--- src/rtl/stream_sample_fifo_pkg.sv ---
// Shared definitions for the stream-mode sample path.
//   SAMPLE_W       : width of one audio sample byte
//   SAMPLE_SILENCE : value shown on sample_out after reset
//   RATE_DIV_48K   : rate_div value giving ~48.03 kHz from a 50 MHz clock
package stream_sample_fifo_pkg;

    localparam int unsigned SAMPLE_W = 8;
    localparam logic [SAMPLE_W-1:0] SAMPLE_SILENCE = 8'h00;
    localparam logic [15:0] RATE_DIV_48K = 16'd1040;

    typedef logic [SAMPLE_W-1:0] sample_t;

    // Sticky error flags reported to the register file.
    typedef struct packed {
        logic overrun;
        logic underrun;
    } fifo_flags_t;

endpackage

--- src/rtl/sample_rate_timer.sv ---
// Sample-rate pacer: a down-counter that emits a registered one-cycle tick every
// rate_div+1 clocks while enabled.
// Ports:
//   clk, rst  : clock, asynchronous active-high reset
//   enable    : run the counter; while low the count is held at rate_div
//   reload    : force the count back to rate_div (used by FIFO flush)
//   rate_div  : clocks per sample minus one, sampled at each reload
//   tick      : one-cycle pulse at each sample boundary
module sample_rate_timer #(
    parameter int unsigned DIV_W = 16
) (
    input  logic             clk,
    input  logic             rst,
    input  logic             enable,
    input  logic             reload,
    input  logic [DIV_W-1:0] rate_div,
    output logic             tick
);

    logic [DIV_W-1:0] count_q, count_d;
    logic             tick_q, tick_d;

    always_comb begin
        count_d = count_q;
        tick_d  = 1'b0;
        if (reload || !enable) begin
            count_d = rate_div;
        end else if (count_q == '0) begin
            tick_d  = 1'b1;
            count_d = rate_div;
        end else begin
            count_d = count_q - DIV_W'(1);
        end
    end

    always_ff @(posedge clk or posedge rst) begin
        if (rst) begin
            count_q <= '0;
            tick_q  <= 1'b0;
        end else begin
            count_q <= count_d;
            tick_q  <= tick_d;
        end
    end

    // Registered tick lands rate_div+1 cycles after enable rises.
    assign tick = tick_q;

endmodule

--- src/rtl/stream_sample_fifo.sv ---
// Elastic sample buffer with sample-rate pacer for stream mode. SPI writes push bytes,
// the pacer pops one byte per sample period onto sample_out.
// Ports:
//   clk, rst    : clock, asynchronous active-high reset
//   wr_valid    : one-cycle push strobe, wr_data carries the byte
//   enable      : gates the pacer
//   rate_div    : clocks per sample minus one
//   flush       : synchronous clear of pointers/level, reloads the pacer
//   clr_flags   : clears sticky overrun/underrun
//   sample_out  : current audio sample (updates the cycle after a tick)
//   sample_tick : one-cycle pulse at each sample boundary
//   level       : entries held, full/empty decoded from it
//   overrun     : sticky, a write was dropped while full
//   underrun    : sticky, a tick found the buffer empty
module stream_sample_fifo
    import stream_sample_fifo_pkg::*;
#(
    parameter int unsigned DEPTH = 8,
    parameter int unsigned DIV_W = 16,
    localparam int unsigned AW   = $clog2(DEPTH)
) (
    input  logic                clk,
    input  logic                rst,
    input  logic                wr_valid,
    input  logic [SAMPLE_W-1:0] wr_data,
    input  logic                enable,
    input  logic [DIV_W-1:0]    rate_div,
    input  logic                flush,
    input  logic                clr_flags,
    output logic [SAMPLE_W-1:0] sample_out,
    output logic                sample_tick,
    output logic [AW:0]         level,
    output logic                full,
    output logic                empty,
    output logic                overrun,
    output logic                underrun
);

    localparam logic [AW:0] LevelFull = DEPTH[AW:0];

    sample_t     mem_q [DEPTH];
    logic [AW-1:0] wr_ptr_q, wr_ptr_d;
    logic [AW-1:0] rd_ptr_q, rd_ptr_d;
    logic [AW:0]   level_q, level_d;
    sample_t       sample_q, sample_d;
    fifo_flags_t   flags_q, flags_d;

    logic push, pop, ovr_evt, udr_evt;

    sample_rate_timer #(
        .DIV_W(DIV_W)
    ) u_timer (
        .clk      (clk),
        .rst      (rst),
        .enable   (enable),
        .reload   (flush),
        .rate_div (rate_div),
        .tick     (sample_tick)
    );

    assign full  = (level_q == LevelFull);
    assign empty = (level_q == '0);

    always_comb begin
        // Flush wins over both sides; a pop frees the slot a full-cycle push needs.
        pop     = sample_tick && !empty && !flush;
        push    = wr_valid && (!full || pop) && !flush;
        ovr_evt = wr_valid && !flush && !push;
        // No bypass: a tick on an empty buffer underruns even if a push lands now.
        udr_evt = sample_tick && empty && !flush;

        wr_ptr_d = wr_ptr_q;
        rd_ptr_d = rd_ptr_q;
        level_d  = level_q;
        sample_d = sample_q;

        if (flush) begin
            wr_ptr_d = '0;
            rd_ptr_d = '0;
            level_d  = '0;
        end else begin
            if (push) wr_ptr_d = wr_ptr_q + AW'(1);
            if (pop) begin
                rd_ptr_d = rd_ptr_q + AW'(1);
                sample_d = mem_q[rd_ptr_q];
            end
            unique case ({push, pop})
                2'b10:   level_d = level_q + (AW+1)'(1);
                2'b01:   level_d = level_q - (AW+1)'(1);
                default: level_d = level_q;
            endcase
        end

        // A fresh event in the clearing cycle keeps the flag set.
        flags_d.overrun  = (flags_q.overrun  && !clr_flags) || ovr_evt;
        flags_d.underrun = (flags_q.underrun && !clr_flags) || udr_evt;
    end

    always_ff @(posedge clk or posedge rst) begin
        if (rst) begin
            wr_ptr_q <= '0;
            rd_ptr_q <= '0;
            level_q  <= '0;
            sample_q <= SAMPLE_SILENCE;
            flags_q  <= '0;
        end else begin
            wr_ptr_q <= wr_ptr_d;
            rd_ptr_q <= rd_ptr_d;
            level_q  <= level_d;
            sample_q <= sample_d;
            flags_q  <= flags_d;
        end
    end

    // Storage needs no reset: level gates every read.
    always_ff @(posedge clk) begin
        if (push) mem_q[wr_ptr_q] <= wr_data;
    end

    assign sample_out = sample_q;
    assign level      = level_q;
    assign overrun    = flags_q.overrun;
    assign underrun   = flags_q.underrun;

endmodule

--- config.mk ---
export PLATFORM = ihp-sg13g2
export DESIGN_NAME = stream_sample_fifo
export DESIGN_NICKNAME = d
export VERILOG_FILES = /design/src/rtl/stream_sample_fifo_pkg.sv /design/src/rtl/sample_rate_timer.sv /design/src/rtl/stream_sample_fifo.sv
export SDC_FILE = /design/constraint.sdc
export NUM_CORES = 1
export LEC_CHECK = 0
export ABC_CLOCK_PERIOD_IN_PS = 1450
export BUFFER_PORTS_ARGS = -buffer_cell sg13g2_buf_1
export CAP_MARGIN = 20
export CORE_MARGIN = 20
export CORE_UTILIZATION = 59
export DETAILED_ROUTE_END_ITERATION = 7
export GPL_TIMING_DRIVEN = 0
export PLACE_DENSITY_LB_ADDON = 0.3
export SYNTH_ARGS = -nofsm -noshare
export SYNTH_HDL_FRONTEND = slang
export SYNTH_SLANG_ARGS = --single-unit
--- constraint.sdc ---
create_clock -name clk -period 1.45 [get_ports clk]
set_input_delay 0.0725 -clock clk [delete_from_list [all_inputs] [get_ports clk]]
set_output_delay 0.0725 -clock clk [all_outputs]
set_load 0.01 [all_outputs]
======== Yosys cells after proc, flatten, opt, wreduce, memory -nomap -nowiden ========
Memories as Yosys holds them, arrays and structs flattened. A register that Yosys moved wholly into a read port is not among the register bits.
Index checks and enable logic that the tools add are counted.
word-level totals
  memories ................................ 1
  output and inout bits ................... 17
  input bits .............................. 30
  register bits ........................... 29
  logic and storage cells ................. 55
  bits in writable memories ............... 64
cells by class
  $add $sub $neg .......................... 5
  reductions and logical operators ........ 26
  equality and inequality tests ........... 3
  mux-type cells .......................... 12
  bitwise gates (word level) .............. 1
memory list
  memory  depth  bits a word  read ports  clocked after memory_dff  write ports  RTL line                  source
  mem_q   8      8            1           1                         1            stream_sample_fifo.sv:41  sample_t mem_q [DEPTH];
operators with widths
  kind                   number
  $mux 16                2
  $logic_not 16->1       1
  $sub 16x1->16 const B  1
  $mux 3                 4
  $logic_and 1x1->1      10
  $pmux 4 s2             1
  $add 3x1->3 const B    2
  $logic_not 1->1        6
  $add 4x1->4 const B    1
  $eq 4x4->1 const B     1
  $logic_not 4->1        1
  $logic_or 1x1->1       4
  $mux 1                 4
  $mux 4                 1
  $reduce_bool 2->1      2
  $sub 4x1->4 const B    1
  $reduce_bool 3->1      1
  $eq 2x1->1 const B     1
  $eq 2x2->1 const B     1
  $reduce_and 2->1       1
  $not 1->1              1

======== Depth between registers and ports, before layout ========
Gate-level depths: netlist (run 1).
  depth after elaboration ................. 10
  gate-level depth with buffers ........... 9
  depth with buffers taken out ............ 7

======== By module ========
Synthesis (run 1) repeated with hierarchy kept, for this count alone.
unflattened totals
  cells, all modules ...................... 388
  area total of the unflattened synthesis .. 9037.5 um^2
by module, submodules not included
  module              area each (um^2)  cells an instance  times used  sequential area each (um^2)
  stream_sample_fifo  7388.2            306                1           4115.1
  sample_rate_timer   1649.2            82                 1           832.8

======== Worst setup path before layout (run 1) ========
Ideal clock, no wire load.
  path kind ............................... register to register
  from .................................... reg level_q[0] (netlist: level[0])
  to ...................................... mem mem_q[1][0] (netlist bit)
  required time ........................... 1328 ps
  data arrival time ....................... 1112 ps
  cell stages (with the launch flop) ...... 9
  setup slack ............................. 216 ps
  buffers on the path ..................... 3
  period minus slack after synthesis ...... 1234 ps
  cells stage by stage .................... dfrbpq_1 -> buf_16 -> or3_1 -> o21ai_1 -> buf_4 -> or2_2 -> nor4_2 -> buf_8 -> mux2_1
between the ends
  cells in the longest elaborated chain, start to end .. 9
  elaborated cells on any way between the ends .. 11
ends and longest elaborated chain
  element                              RTL line                   source
  start, declared                      stream_sample_fifo.sv:44   logic [AW:0] level_q, level_d;
  start signal, assigned               stream_sample_fifo.sv:109  level_q <= level_d;
  $logic_not 4->1                      stream_sample_fifo.sv:62   assign empty = (level_q == '0);
  $logic_not 1->1                      stream_sample_fifo.sv:66   pop = sample_tick && !empty && !flush;
  $logic_and 1x1->1 (2 in series)      stream_sample_fifo.sv:66
  $logic_or 1x1->1 (*)                 stream_sample_fifo.sv:67   push = wr_valid && (!full || pop) && !flush;
  $logic_and 1x1->1 (*) (2 in series)  stream_sample_fifo.sv:67
  $mux 1 (*)                           stream_sample_fifo.sv:117  if (push) mem_q[wr_ptr_q] <= wr_data;
  $mux 1 (not written as such) (*)     stream_sample_fifo.sv:117
  end, declared                        stream_sample_fifo.sv:41
Every way passes the cells marked *; elsewhere a longest branch is shown, timed or not.

======== Worst setup path after layout (run 1) ========
  from .................................... reg level_q[2] (netlist: level[2])
  to ...................................... mem mem_q[3][1] (netlist bit)
Same word-level chain as after synthesis.

==> metrics.txt, run 1 <==
# TYPE chip_impl_metric gauge
chip_impl_metric{name="cellInternalPower",unit="mW"} 5.469
chip_impl_metric{name="floorplan.initialDensity",unit="%"} 62.26
chip_impl_metric{name="critPathArrivalTime",unit="ns"} 1.60
chip_impl_info{name="library_cell_with_the_highest_instance_count_after_synthesis",value="dfrbpq_1"} 1
chip_impl_info{name="synthFlopType",value="dfrbpq_1"} 1
chip_impl_metric{name="flow.area_growth_from_synthesis",unit="%"} 19.61
chip_impl_metric{name="final_layout_worst_hold_slack",unit="ns"} 0.006515
chip_impl_metric{name="worst_pin_slew",unit="ns"} 0.2811
chip_impl_info{name="cts_tree",value="built"} 1
chip_impl_info{name="violations_in_the_final_reports",value="max-fanout violations"} 1
chip_impl_metric{name="grt_pass1_vias",unit=""} 3624
chip_impl_metric{name="pins_over_their_fanout_limit",unit=""} 1
chip_impl_metric{name="pwr-share-comb",unit="%"} 10.2
chip_impl_info{name="worstHoldPathType",value="primary input to flop"} 1
chip_impl_info{name="synth_comb_area_leader",value="multiplexers"} 1
chip_impl_metric{name="ys.warnings.count",unit=""} 1
chip_impl_metric{name="reg2reg_depth",unit=""} 8
chip_impl_metric{name="die_x",unit="um"} 163.3
chip_impl_metric{name="ant_nets",unit=""} 0
chip_impl_metric{name="ir_worst_vdd",unit="uV"} 12640
chip_impl_metric{name="number_of_standard_cells_in_the_layout_taps_in_and_fillers_out",unit=""} 576
chip_impl_metric{name="reg2reg_setup_slack",unit="ns"} 0.06
chip_impl_metric{name="synth_area",unit="um2"} 8965
chip_impl_metric{name="powerDensity",unit="nW/um2"} 607.7
chip_impl_metric{name="ctsLongestPathBuffers",unit=""} 2
chip_impl_metric{name="synth_cell_types",unit=""} 36
chip_impl_metric{name="core.rowCount",unit=""} 31
chip_impl_metric{name="worst-endpoint-required",unit="ns"} 1.66
chip_impl_info{name="largest_area_contributor_in_the_netlist",value="dfrbpq_1"} 1
chip_impl_info{name="post_synth_most_frequent_cells",value="dfrbpq_1, mux2_1, nand2_1, o21ai_1"} 1
chip_impl_metric{name="hold_viol",unit=""} 0
chip_impl_metric{name="fraction_of_the_cycle_the_final_worst_path_needs",unit="%"} 96.17
chip_impl_metric{name="yosys-mux-area-fraction",unit="%"} 20.20
chip_impl_metric{name="final_design_area_no_fill",unit="um2"} 10720
chip_impl_metric{name="grt_use_total",unit="%"} 8.162
chip_impl_metric{name="synth_simple_gate_area_share",unit="%"} 10.12
chip_impl_metric{name="power.total",unit="mW"} 6.516
chip_impl_metric{name="insertedDiodeCount",unit=""} 0
chip_impl_metric{name="design.final.nets",unit=""} 597
chip_impl_metric{name="final_core_occ",unit="%"} 74.47
chip_impl_metric{name="synth_compound_area_share",unit="%"} 5.525
chip_impl_metric{name="wire_length_of_the_first_global_routing_pass",unit="mm"} 24.60
chip_impl_metric{name="max-slew-margin-rel",unit="%"} 88.79
chip_impl_info{name="worstSetupStartpointType",value="flop"} 1
chip_impl_metric{name="htree_num_levels",unit=""} 4
chip_impl_info{name="reg2reg_to",value="mem_q[3][1]"} 1
chip_impl_metric{name="dp_slack",unit="ns"} -0.3349
chip_impl_metric{name="clock_latency",unit="ns"} 0.33
chip_impl_metric{name="max_freq",unit="MHz"} 717.2
chip_impl_info{name="criticalPathCategory",value="flop to flop"} 1
chip_impl_metric{name="die-height",unit="um"} 163.3
chip_impl_metric{name="critical_path.max_fanout",unit=""} 8
chip_impl_metric{name="drt_pass1_iterations",unit=""} 4
chip_impl_metric{name="drt_iter0_drcs",unit=""} 151
chip_impl_metric{name="fin_ws",unit="ns"} 0.05559
chip_impl_metric{name="placed_cells",unit=""} 512
chip_impl_metric{name="cts.sink_count",unit=""} 101
chip_impl_metric{name="gp_congestion",unit=""} 0.4715
chip_impl_metric{name="synth_area_per_cell",unit="um2"} 22.81
chip_impl_metric{name="via_count",unit=""} 3472
chip_impl_metric{name="timing.final.setup_violations",unit=""} 0
chip_impl_info{name="root_buffer",value="buf_4"} 1
chip_impl_metric{name="detail_route.vias_per_cell",unit=""} 6.028
chip_impl_metric{name="pin_count",unit=""} 47
chip_impl_metric{name="seq_power_share",unit="%"} 66.3
chip_impl_info{name="ys_top_cells_by_area",value="dfrbpq_1, mux2_1, mux4_1, o21ai_1, a21oi_1"} 1
chip_impl_metric{name="tritoncts.num_buffers",unit=""} 17
chip_impl_info{name="r2r_start",value="level[2]"} 1
chip_impl_metric{name="grt_max_degree",unit=""} 17
chip_impl_metric{name="fin_skew",unit="ns"} 0.007012
chip_impl_metric{name="synth_top_area_share",unit="%"} 55.19
chip_impl_metric{name="dpl-instance-area",unit="um2"} 9829
chip_impl_info{name="crit_path_end",value="mem_q[3][1]"} 1
chip_impl_metric{name="clk_pin_slew_worst_paths",unit="ns"} 0.04
chip_impl_metric{name="drc_errors",unit=""} 0
chip_impl_metric{name="post_synth_inst_count",unit=""} 393
chip_impl_metric{name="finalMaxSlewViolations",unit=""} 0
chip_impl_metric{name="synthXorXnorAreaFrac",unit="%"} 2.591
chip_impl_metric{name="floorplan.die_area",unit="um2"} 26660
chip_impl_metric{name="period_minus_slack",unit="ns"} 1.394
chip_impl_metric{name="detail_route.wl_per_cell",unit="um"} 27.17
chip_impl_info{name="timing.critical_path.to_type",value="flop"} 1
chip_impl_metric{name="aggregate_routed_wire_length",unit="mm"} 15.65
chip_impl_metric{name="numPortBuffers",unit=""} 37
chip_impl_metric{name="switching_power_summed_over_all_nets",unit="mW"} 1.047
chip_impl_metric{name="power_leakage",unit="nW"} 312.9
chip_impl_metric{name="seq_area_frac_synth",unit="%"} 55.19
chip_impl_metric{name="placeableCoreArea",unit="um2"} 14400
chip_impl_metric{name="taps",unit=""} 0
chip_impl_metric{name="hpwlAfterDp",unit="mm"} 10.63
chip_impl_metric{name="drive_gt1_share",unit="%"} 11.63
chip_impl_info{name="worstSetupStartpoint",value="level[2]"} 1
chip_impl_metric{name="switching_share",unit="%"} 16.06
chip_impl_metric{name="grt-ovfl-total",unit=""} 0
chip_impl_metric{name="max_cap_viol_count",unit=""} 0
chip_impl_info{name="status",value="finished, violations left"} 1
chip_impl_metric{name="clock_power_share",unit="%"} 23.5
chip_impl_metric{name="setup_total_negative_slack",unit="ns"} 0
chip_impl_metric{name="yosys_register_bits",unit=""} 101
chip_impl_metric{name="antenna_found_initial",unit=""} 0
## state kept, by name, indices dropped and copies added (netlist names)
register	count
mem_q	64
u_timer.count_q	16
sample_out	8
level	4
rd_ptr_q	3
wr_ptr_q	3
overrun	1
u_timer.tick	1
underrun	1
## repair_timing
action,4_1_cts,5_1_grt
hold buffers,18,0
setup buffers,13,10
resized for setup,14,7
pin swaps,4,8
setup endpoints to repair,77,74
hold endpoints to repair,18,0
## worst min-delay path by stage
stage / cells past startpoint / startpoint / end
floorplan: 1 / clr_flags / overrun
global placement: 2 / clr_flags / overrun
detailed placement: 2 / clr_flags / overrun
CTS: 3 / flush / level[2]
global route: 3 / flush / level[2]
finish: 3 / flush / level[2]
## final cells by class
class	count	area (um2)
clock inverters	11	59.88
inverters	8	43.55
multi-input cells	247	3456
plain buffers	34	460.9
tie cells	64	464.5
fillers	555	3676
flip-flops and latches	101	4953
repair buffers	94	892.7
clock buffers	17	391.9
## layout by cell type (no fill, tap or decap), types with 2 or more instances in the layout
master	count
dlygate4sd3_1	18
buf_2	19
nand2_1	22
xor2_1	7
a21o_1	4
tiehi	64
nor3_2	4
mux2_1	64
xnor2_1	9
mux2_2	2
dfrbpq_1	98
nand2b_1	7
nor2_1	20
buf_1	74
a221oi_1	3
nor4_1	3
o21ai_1	22
nor4_2	2
nor3_1	6
nor2b_1	16
mux4_1	16
or4_1	2
buf_4	9
nand4_1	2
inv_1	19
and3_1	2
or3_1	3
nand3_1	3
dfrbpq_2	3
buf_8	24
a21oi_1	21
## routing by layer
metal	GRT usage, %	routed length (um)
Metal5	0	0
Metal2	21.69	8618
Metal3	12.10	6478
Metal4	0	551
## worst max-delay path: stages (launching register included)
cell and delay, ns:
dfrbpq_2 0.19, buf_8 0.08, or3_1 0.10, buf_2 0.08, o21ai_1 0.10, buf_4 0.12
nor4_1 0.16, buf_2 0.22, mux2_1 0.21
## kinds of logic after synthesis
| group | after synthesis |
|---|---|
| other cells | 1 |
| xor+xnor | 16 |
| compound gates | 51 |
| mux | 82 |
| simple gates | 98 |
| flops | 101 |
| buf+inv | 44 |
## power by group through the flow
| stage | registers, mW | clock network, mW | logic [mW] |
|---|---|---|---|
| after floorplan | 4.32 | 0 | 0.493 |
| after global placement | 4.35 | 0 | 0.568 |
| after detailed placement | 4.36 | 0 | 0.589 |
| after CTS | 4.32 | 1.56 | 0.653 |
| after global routing | 4.34 | 1.66 | 0.724 |
| final | 4.32 | 1.53 | 0.662 |
Power figures use the tool's default switching activity.
==> inputs of run 2 (changes only) <==
--- a/config.mk
+++ b/config.mk
@@ -9,10 +9,11 @@
 export BUFFER_PORTS_ARGS = -buffer_cell sg13g2_buf_1
 export CAP_MARGIN = 20
 export CORE_MARGIN = 20
-export CORE_UTILIZATION = 59
+export CORE_UTILIZATION = 45
 export DETAILED_ROUTE_END_ITERATION = 7
 export GPL_TIMING_DRIVEN = 0
 export PLACE_DENSITY_LB_ADDON = 0.3
 export SYNTH_ARGS = -nofsm -noshare
 export SYNTH_HDL_FRONTEND = slang
+export SYNTH_HIERARCHICAL = 1
 export SYNTH_SLANG_ARGS = --single-unit
==> run 2 against run 1 <==
Against the previous run:
- the run still ends with max-fanout violations unresolved
- clock power rose by 64%
- synthesized cell count shrank 1.3%
- total power rose by 12%
- sequential cell count is the same
- count of clock-buffer cells in the layout stayed put
- die area rose by 24%
- largest power group unchanged
- final cell count down 0.35%
- design area is 4.8% higher
- critical path depth unchanged
- first-iteration DRC count decreased by 5.3%
- critical path type unchanged
==> metrics.txt, run 2 <==
# TYPE chip_impl_metric gauge
chip_impl_info{name="status",value="finished, violations left"} 1
chip_impl_info{name="violations_in_the_final_reports",value="max-fanout violations"} 1
chip_impl_metric{name="post_synth_inst_count",unit=""} 388
chip_impl_metric{name="reg2reg_depth",unit=""} 8
chip_impl_metric{name="floorplan.initialDensity",unit="%"} 47.06
chip_impl_metric{name="timing.final.setup_violations",unit=""} 0
chip_impl_metric{name="filler_cell_count",unit=""} 954
chip_impl_metric{name="grt_pass1_vias",unit=""} 3656
chip_impl_metric{name="ys.warnings.count",unit=""} 4
chip_impl_info{name="unrepaired_setup_endpoints_after_global_routing",value="no"} 1
chip_impl_metric{name="gp_congestion",unit=""} 0.4930
chip_impl_info{name="synthFlopType",value="dfrbpq_1"} 1
chip_impl_metric{name="max_freq",unit="MHz"} 731.6
chip_impl_metric{name="max_cap_viol_count",unit=""} 0
chip_impl_metric{name="wl_metal2",unit="mm"} 8.549
chip_impl_metric{name="cp_slowest_stage_delay",unit="ns"} 0.21
chip_impl_metric{name="grt_max_degree",unit=""} 17
chip_impl_metric{name="ctsLongestPathBuffers",unit=""} 2
chip_impl_metric{name="metal4_length",unit="um"} 223
chip_impl_metric{name="grt_use_total",unit="%"} 6.763
chip_impl_metric{name="yosys_register_bits",unit=""} 101
chip_impl_metric{name="critPathArrivalTime",unit="ns"} 1.54
chip_impl_metric{name="power.total",unit="mW"} 7.300
chip_impl_metric{name="period_minus_slack",unit="ns"} 1.367
chip_impl_metric{name="total_metal3_wirelength_after_detailed_routing",unit="mm"} 7.160
chip_impl_metric{name="drt_pass1_iterations",unit=""} 4
chip_impl_metric{name="fin_ws",unit="ns"} 0.08317
chip_impl_metric{name="numPortBuffers",unit=""} 46
chip_impl_metric{name="taps",unit=""} 0
chip_impl_metric{name="die_x",unit="um"} 181.7
chip_impl_metric{name="pin_count",unit=""} 47
chip_impl_info{name="critical-path-slowest-cell",value="dfrbpq_2"} 1
chip_impl_info{name="ys_top_cells_by_area",value="dfrbpq_1, mux2_1, mux4_1, a21oi_1, nor2_1"} 1
chip_impl_metric{name="worst-endpoint-required",unit="ns"} 1.63
chip_impl_metric{name="drt_iter0_drcs",unit=""} 143
chip_impl_metric{name="ant_nets",unit=""} 0
chip_impl_info{name="crit_path_end",value="u_timer/count_q[8]"} 1
chip_impl_metric{name="flow.area_growth_from_synthesis",unit="%"} 24.37
chip_impl_metric{name="floorplan.die_area",unit="um2"} 33020
chip_impl_info{name="highest_layer",value="Metal4"} 1
chip_impl_metric{name="drive_gt1_share",unit="%"} 10.80
chip_impl_metric{name="seq_area_frac_synth",unit="%"} 54.75
chip_impl_metric{name="worstSetupPathDepth",unit=""} 8
chip_impl_info{name="post_synth_most_frequent_cells",value="dfrbpq_1, mux2_1, a21oi_1, nor2_1, mux4_1"} 1
chip_impl_info{name="max_flop_register",value="mem_q"} 1
chip_impl_metric{name="core.rowCount",unit=""} 36
chip_impl_metric{name="fraction_of_the_cycle_the_final_worst_path_needs",unit="%"} 94.26
chip_impl_metric{name="detail_route.vias_per_cell",unit=""} 5.927
chip_impl_metric{name="aggregate_routed_wire_length",unit="mm"} 15.93
chip_impl_metric{name="synth_top_area_share",unit="%"} 54.75
chip_impl_info{name="library_cell_with_the_highest_instance_count_after_synthesis",value="dfrbpq_1"} 1
chip_impl_info{name="most_common_cell_after_layout_fill_and_taps_aside",value="dfrbpq_1"} 1
chip_impl_info{name="timing.critical_path.to_type",value="flop"} 1
chip_impl_info{name="largest_area_contributor_in_the_netlist",value="dfrbpq_1"} 1
chip_impl_info{name="worstHoldPathType",value="primary input to async pin"} 1
chip_impl_info{name="cts_tree",value="built"} 1
chip_impl_metric{name="insertedDiodeCount",unit=""} 0
chip_impl_metric{name="detail_route.wl_per_cell",unit="um"} 27.76
chip_impl_metric{name="wire_length_of_the_first_global_routing_pass",unit="mm"} 25.44
chip_impl_metric{name="dp_slack",unit="ns"} -0.4202
chip_impl_metric{name="via_count",unit=""} 3402
chip_impl_metric{name="powerDensity",unit="nW/um2"} 649.5
chip_impl_metric{name="htree_num_levels",unit=""} 4
chip_impl_metric{name="drc_errors",unit=""} 0
chip_impl_metric{name="hpwlAfterDp",unit="mm"} 11.40
chip_impl_metric{name="tritoncts.num_buffers",unit=""} 17
chip_impl_metric{name="power_leakage",unit="nW"} 579.8
chip_impl_metric{name="pins_over_their_fanout_limit",unit=""} 1
chip_impl_info{name="crit_path_cell_trace",value="nor4_2, nand3_1, nor3_2, a21o_1, buf_8, buf_16, buf_4, mux2_1"} 1
chip_impl_metric{name="worst_pin_slew",unit="ns"} 0.3245
chip_impl_metric{name="synth_cell_types",unit=""} 38
chip_impl_metric{name="grt-ovfl-total",unit=""} 0
chip_impl_metric{name="synth_area_per_cell",unit="um2"} 23.29
chip_impl_info{name="commonest_cells_after_routing_fill_and_taps_aside",value="dfrbpq_1, buf_1, mux2_1, tiehi, a21oi_1"} 1
chip_impl_metric{name="largest_register_ffs",unit=""} 64
chip_impl_metric{name="ir_worst_vdd",unit="uV"} 7600
chip_impl_info{name="reg2reg_to",value="u_timer/count_q[8]"} 1
chip_impl_metric{name="clk_pin_slew_worst_paths",unit="ns"} 0.03
chip_impl_metric{name="hold_viol",unit=""} 0
chip_impl_metric{name="crit_buf_inv",unit=""} 3
chip_impl_info{name="criticalPathCategory",value="flop to flop"} 1
chip_impl_metric{name="antenna_found_initial",unit=""} 0
chip_impl_metric{name="critical_path.max_fanout",unit=""} 8
chip_impl_info{name="worstSetupStartpointType",value="flop"} 1
chip_impl_metric{name="cts.sink_count",unit=""} 101
chip_impl_info{name="worstSetupStartpoint",value="u_timer/count_q[0]"} 1
chip_impl_metric{name="final_core_occ",unit="%"} 58.53
chip_impl_metric{name="placeableCoreArea",unit="um2"} 19200
chip_impl_info{name="r2r_start",value="u_timer/count_q[0]"} 1
chip_impl_metric{name="finalMaxSlewViolations",unit=""} 0
chip_impl_metric{name="reg2reg_setup_slack",unit="ns"} 0.08
chip_impl_metric{name="synth_area",unit="um2"} 9038
chip_impl_info{name="worst_path_dominant_cell_family",value="simple AND/OR/NAND/NOR gates"} 1
chip_impl_metric{name="design.final.nets",unit=""} 595
chip_impl_metric{name="die-height",unit="um"} 181.7
chip_impl_metric{name="max-slew-margin-rel",unit="%"} 87.06
chip_impl_metric{name="clock_latency",unit="ns"} 0.30
chip_impl_info{name="root_buffer",value="buf_8"} 1
chip_impl_metric{name="fin_skew",unit="ns"} 0.004015
run 2: cell types whose count changed in the layout (fill, tap and decap cells not counted), sizes merged, moves of 5 or more:
cell / delta
nand2: -13
mux2: +11
o21ai: -10
buf: -9
nand2b: +5
nand3b: +5
nand4: +5
run 2: cell families after synthesis:
logic type             Yosys count  synth area share [%]
other                            1               0.08031
AND/OR/NAND/NOR                105                 11.83
buffers and inverters           35                 4.778
flip-flops                     101                 54.75
multiplexers                    93                 22.28
AO/OA/AOI/OAI                   40                 4.195
XOR/XNOR                        13                 2.088
run 2: repair_timing:
action                                  4_1_cts  5_1_grt
hold buffers                                 17        0
pin swaps                                     6        5
hold endpoints to repair                     17        0
endpoints found under the setup margin       38       20
setup buffers                                 8        6
gates resized for setup                       9        6
run 2: layout make-up:
| type | instances | area (um2) | area share, % |
|---|---|---|---|
| tie | 64 | 464.5 | 4.132 |
| inverter | 12 | 67.13 | 0.5973 |
| multi-input combinational | 251 | 3672 | 32.67 |
| clock inverter | 11 | 59.88 | 0.5327 |
| timing repair buffer | 95 | 907.2 | 8.071 |
| clock buffer | 17 | 749.3 | 6.667 |
| buffer | 23 | 370.1 | 3.293 |
| sequential | 101 | 4950 | 44.04 |
run 2: worst min-delay path by stage:
stage                  from             endpoint
5_1_grt                 rst  u_timer/count_q[15]
3_3_place_gp   rate_div[12]  u_timer/count_q[12]
3_5_place_dp   rate_div[12]  u_timer/count_q[12]
6_report                rst         u_timer/tick
4_1_cts              enable  u_timer/count_q[14]
2_1_floorplan  rate_div[12]  u_timer/count_q[12]
run 2: where the power goes:
group | total (mW) | internal [mW] | switching [mW]
sequential | 4.23 | 4.12 | 0.108
clock | 2.51 | 1.67 | 0.839
combinational | 0.557 | 0.353 | 0.204
total | 7.30 | 6.15 | 1.15
run 2: routing by layer:
metal   track usage (%)  vias up
Metal1                -     1795
Metal2            16.98     1567
Metal3            10.78       40
Metal4                0        0
Metal5                0        -
run 2: metrics by stage:
step	instances	cell area [um2]	setup TNS, ns	hold WS (ns)
global route	574	11240	0	0.05362
finish	574	11240	0	0.03784
detailed placement	517	9974	-7.044	0.2427
floorplan	451	9495	0	0.1694
global placement	497	9829	-0.5207	0.2419
CTS	570	11180	0	0.01515
==> inputs of run 3 (changes only) <==
--- a/config.mk
+++ b/config.mk
@@ -13,6 +13,7 @@
 export DETAILED_ROUTE_END_ITERATION = 7
 export GPL_TIMING_DRIVEN = 0
 export PLACE_DENSITY_LB_ADDON = 0.3
+export RECOVER_POWER = 50
 export SYNTH_ARGS = -nofsm -noshare
 export SYNTH_HDL_FRONTEND = slang
 export SYNTH_HIERARCHICAL = 1
==> run 3 against run 2 <==
Against the previous run:
- the flow still finishes with violations (max-fanout violations)
- fmax about the same
- first-iteration DRC count down 2.1%
- setup slack about the same
- hold slack improved by 0.00091 ns
- critical path depth unchanged
- critical endpoint unchanged
- utilization fell by 0.057 points
- clock skew is essentially flat
- via count grew 0.18%
- highest routed layer unchanged
==> metrics.txt, run 3 (synthesis gave the netlist of run 2 again) <==
# TYPE chip_impl_metric gauge
chip_impl_metric{name="dp_slack",unit="ns"} -0.4202
chip_impl_metric{name="die-height",unit="um"} 181.7
chip_impl_metric{name="timing.final.setup_violations",unit=""} 0
chip_impl_metric{name="floorplan.initialDensity",unit="%"} 47.06
chip_impl_metric{name="grt-ovfl-total",unit=""} 0
chip_impl_metric{name="wire_length_of_the_first_global_routing_pass",unit="mm"} 25.44
chip_impl_metric{name="placeableCoreArea",unit="um2"} 19200
chip_impl_metric{name="fraction_of_the_cycle_the_final_worst_path_needs",unit="%"} 94.26
chip_impl_metric{name="cts.sink_count",unit=""} 101
chip_impl_metric{name="drc_errors",unit=""} 0
chip_impl_metric{name="pin_count",unit=""} 47
chip_impl_metric{name="clock_latency",unit="ns"} 0.29
chip_impl_metric{name="drive_gt1_share",unit="%"} 10.63
chip_impl_metric{name="critical_path.max_fanout",unit=""} 8
chip_impl_info{name="unrepaired_setup_endpoints_after_global_routing",value="no"} 1
chip_impl_metric{name="powerDensity",unit="nW/um2"} 650.1
chip_impl_metric{name="grt_use_total",unit="%"} 6.763
chip_impl_info{name="criticalPathCategory",value="flop to flop"} 1
chip_impl_info{name="most_common_cell_after_layout_fill_and_taps_aside",value="dfrbpq_1"} 1
chip_impl_info{name="worstHoldPathType",value="primary input to async pin"} 1
chip_impl_metric{name="detail_route.wl_per_cell",unit="um"} 27.82
chip_impl_metric{name="grt_pass1_vias",unit=""} 3656
chip_impl_metric{name="hold_viol",unit=""} 0
chip_impl_metric{name="drt_pass1_iterations",unit=""} 4
chip_impl_info{name="max_flop_register",value="mem_q"} 1
chip_impl_info{name="worstSetupStartpointType",value="flop"} 1
chip_impl_metric{name="fin_ws",unit="ns"} 0.08318
chip_impl_metric{name="antenna_found_initial",unit=""} 0
chip_impl_info{name="status",value="finished, violations left"} 1
chip_impl_info{name="root_buffer",value="buf_8"} 1
chip_impl_metric{name="htree_num_levels",unit=""} 4
chip_impl_metric{name="pins_over_their_fanout_limit",unit=""} 1
chip_impl_metric{name="tritoncts.num_buffers",unit=""} 17
chip_impl_metric{name="max-slew-margin-rel",unit="%"} 88.12
chip_impl_metric{name="grt_max_degree",unit=""} 17
chip_impl_metric{name="fin_skew",unit="ns"} 0.004018
chip_impl_metric{name="die_x",unit="um"} 181.7
chip_impl_info{name="timing.critical_path.to_type",value="flop"} 1
chip_impl_metric{name="aggregate_routed_wire_length",unit="mm"} 15.97
chip_impl_metric{name="gp_congestion",unit=""} 0.4930
chip_impl_metric{name="critPathArrivalTime",unit="ns"} 1.54
chip_impl_metric{name="detail_route.vias_per_cell",unit=""} 5.937
chip_impl_metric{name="clk_pin_slew_worst_paths",unit="ns"} 0.03
chip_impl_metric{name="worst-endpoint-required",unit="ns"} 1.63
chip_impl_metric{name="ir_worst_vdd",unit="uV"} 7577
chip_impl_metric{name="power.total",unit="mW"} 7.300
chip_impl_info{name="commonest_cells_after_routing_fill_and_taps_aside",value="dfrbpq_1, buf_1, mux2_1, tiehi, a21oi_1"} 1
chip_impl_metric{name="numPortBuffers",unit=""} 46
chip_impl_metric{name="ctsLongestPathBuffers",unit=""} 2
chip_impl_info{name="cts_tree",value="built"} 1
chip_impl_metric{name="via_count",unit=""} 3408
chip_impl_metric{name="max_freq",unit="MHz"} 731.6
chip_impl_metric{name="floorplan.die_area",unit="um2"} 33020
chip_impl_metric{name="largest_register_ffs",unit=""} 64
chip_impl_metric{name="period_minus_slack",unit="ns"} 1.367
chip_impl_metric{name="core.rowCount",unit=""} 36
chip_impl_metric{name="drt_iter0_drcs",unit=""} 140
chip_impl_metric{name="ant_nets",unit=""} 0
chip_impl_metric{name="filler_cell_count",unit=""} 956
chip_impl_metric{name="design.final.nets",unit=""} 595
chip_impl_metric{name="insertedDiodeCount",unit=""} 0
chip_impl_metric{name="final_layout_worst_hold_slack",unit="ns"} 0.03875
chip_impl_metric{name="flow.area_growth_from_synthesis",unit="%"} 24.25
chip_impl_metric{name="taps",unit=""} 0
chip_impl_info{name="violations_in_the_final_reports",value="max-fanout violations"} 1
chip_impl_metric{name="worst_pin_slew",unit="ns"} 0.2978
chip_impl_metric{name="max_cap_viol_count",unit=""} 0
chip_impl_metric{name="hpwlAfterDp",unit="mm"} 11.40
chip_impl_metric{name="power_leakage",unit="nW"} 580.1
chip_impl_metric{name="finalMaxSlewViolations",unit=""} 0
[run 3: changes by cell type in the layout (fill, tap and decap cells not counted)]
cell,before,now
nor4_1,2,3
nor4_2,6,5
[run 3: final cells by class]
type,count,area [um2],share of cell area [%]
clock inverter,11,59.88,0.5332
tie,64,464.5,4.136
timing repair buffer,95,907.2,8.079
sequential,101,4950,44.08
clock buffer,17,749.3,6.673
buffer,23,370.1,3.296
inverter,12,67.13,0.5978
multi-input combinational,251,3661,32.61
[run 3: worst paths after layout]
path | endpoint | slack, ns | from | cells past startpoint
worst max-delay path | u_timer/count_q[8] | 0.08 | u_timer/count_q[0] | 8
worst min-delay path | u_timer/tick | 0.04 | rst | 2
min in group clk | u_timer/count_q[14] | 0.04 | enable | 3
worst max register to register | u_timer/count_q[8] | 0.08 | u_timer/count_q[0] | 8
max in group asynchronous | rd_ptr_q[1] | 0.51 | rst | 5
worst min register to register | underrun | 0.29 | underrun | 2
[run 3: what timing repair did]
| action | 4_1_cts | 5_1_grt |
|---|---|---|
| endpoints found under the setup margin | 38 | 20 |
| setup buffers | 8 | 6 |
| resized for setup | 9 | 6 |
| hold buffers | 17 | 0 |
| pin swaps | 6 | 5 |
| endpoints found under the hold margin | 17 | 0 |
[run 3: metal layers]
layer	track usage (%)	up-vias	routed length, um
Metal1	-	1792	-
Metal2	16.98	1563	8520
Metal3	10.78	53	7180
Metal4	0	0	268
Metal5	0	-	0
[run 3: metrics by stage]
step	instance area (um2)	utilization (%)	cells	TNS, ns
3_3_place_gp	9829	51.18	497	-0.5207
4_1_cts	11180	58.24	570	0
2_1_floorplan	9495	-	451	0
6_report	11230	58.48	574	0
3_5_place_dp	9974	51.94	517	-7.044
5_1_grt	11230	58.48	574	0
[run 3: report_power, final]
part	internal (mW)	total [mW]	switching, mW
clock	1.67	2.51	0.839
sequential	4.12	4.23	0.108
combinational	0.353	0.557	0.204
[run 3: worst max-delay path, stage by stage, from the launching register on]
cell	delay [ns]
dfrbpq_2	0.21
nor4_2	0.17
nand3_1	0.17
nor3_2	0.11
a21o_1	0.15
buf_8	0.09
buf_16	0.07
buf_4	0.11
mux2_1	0.17
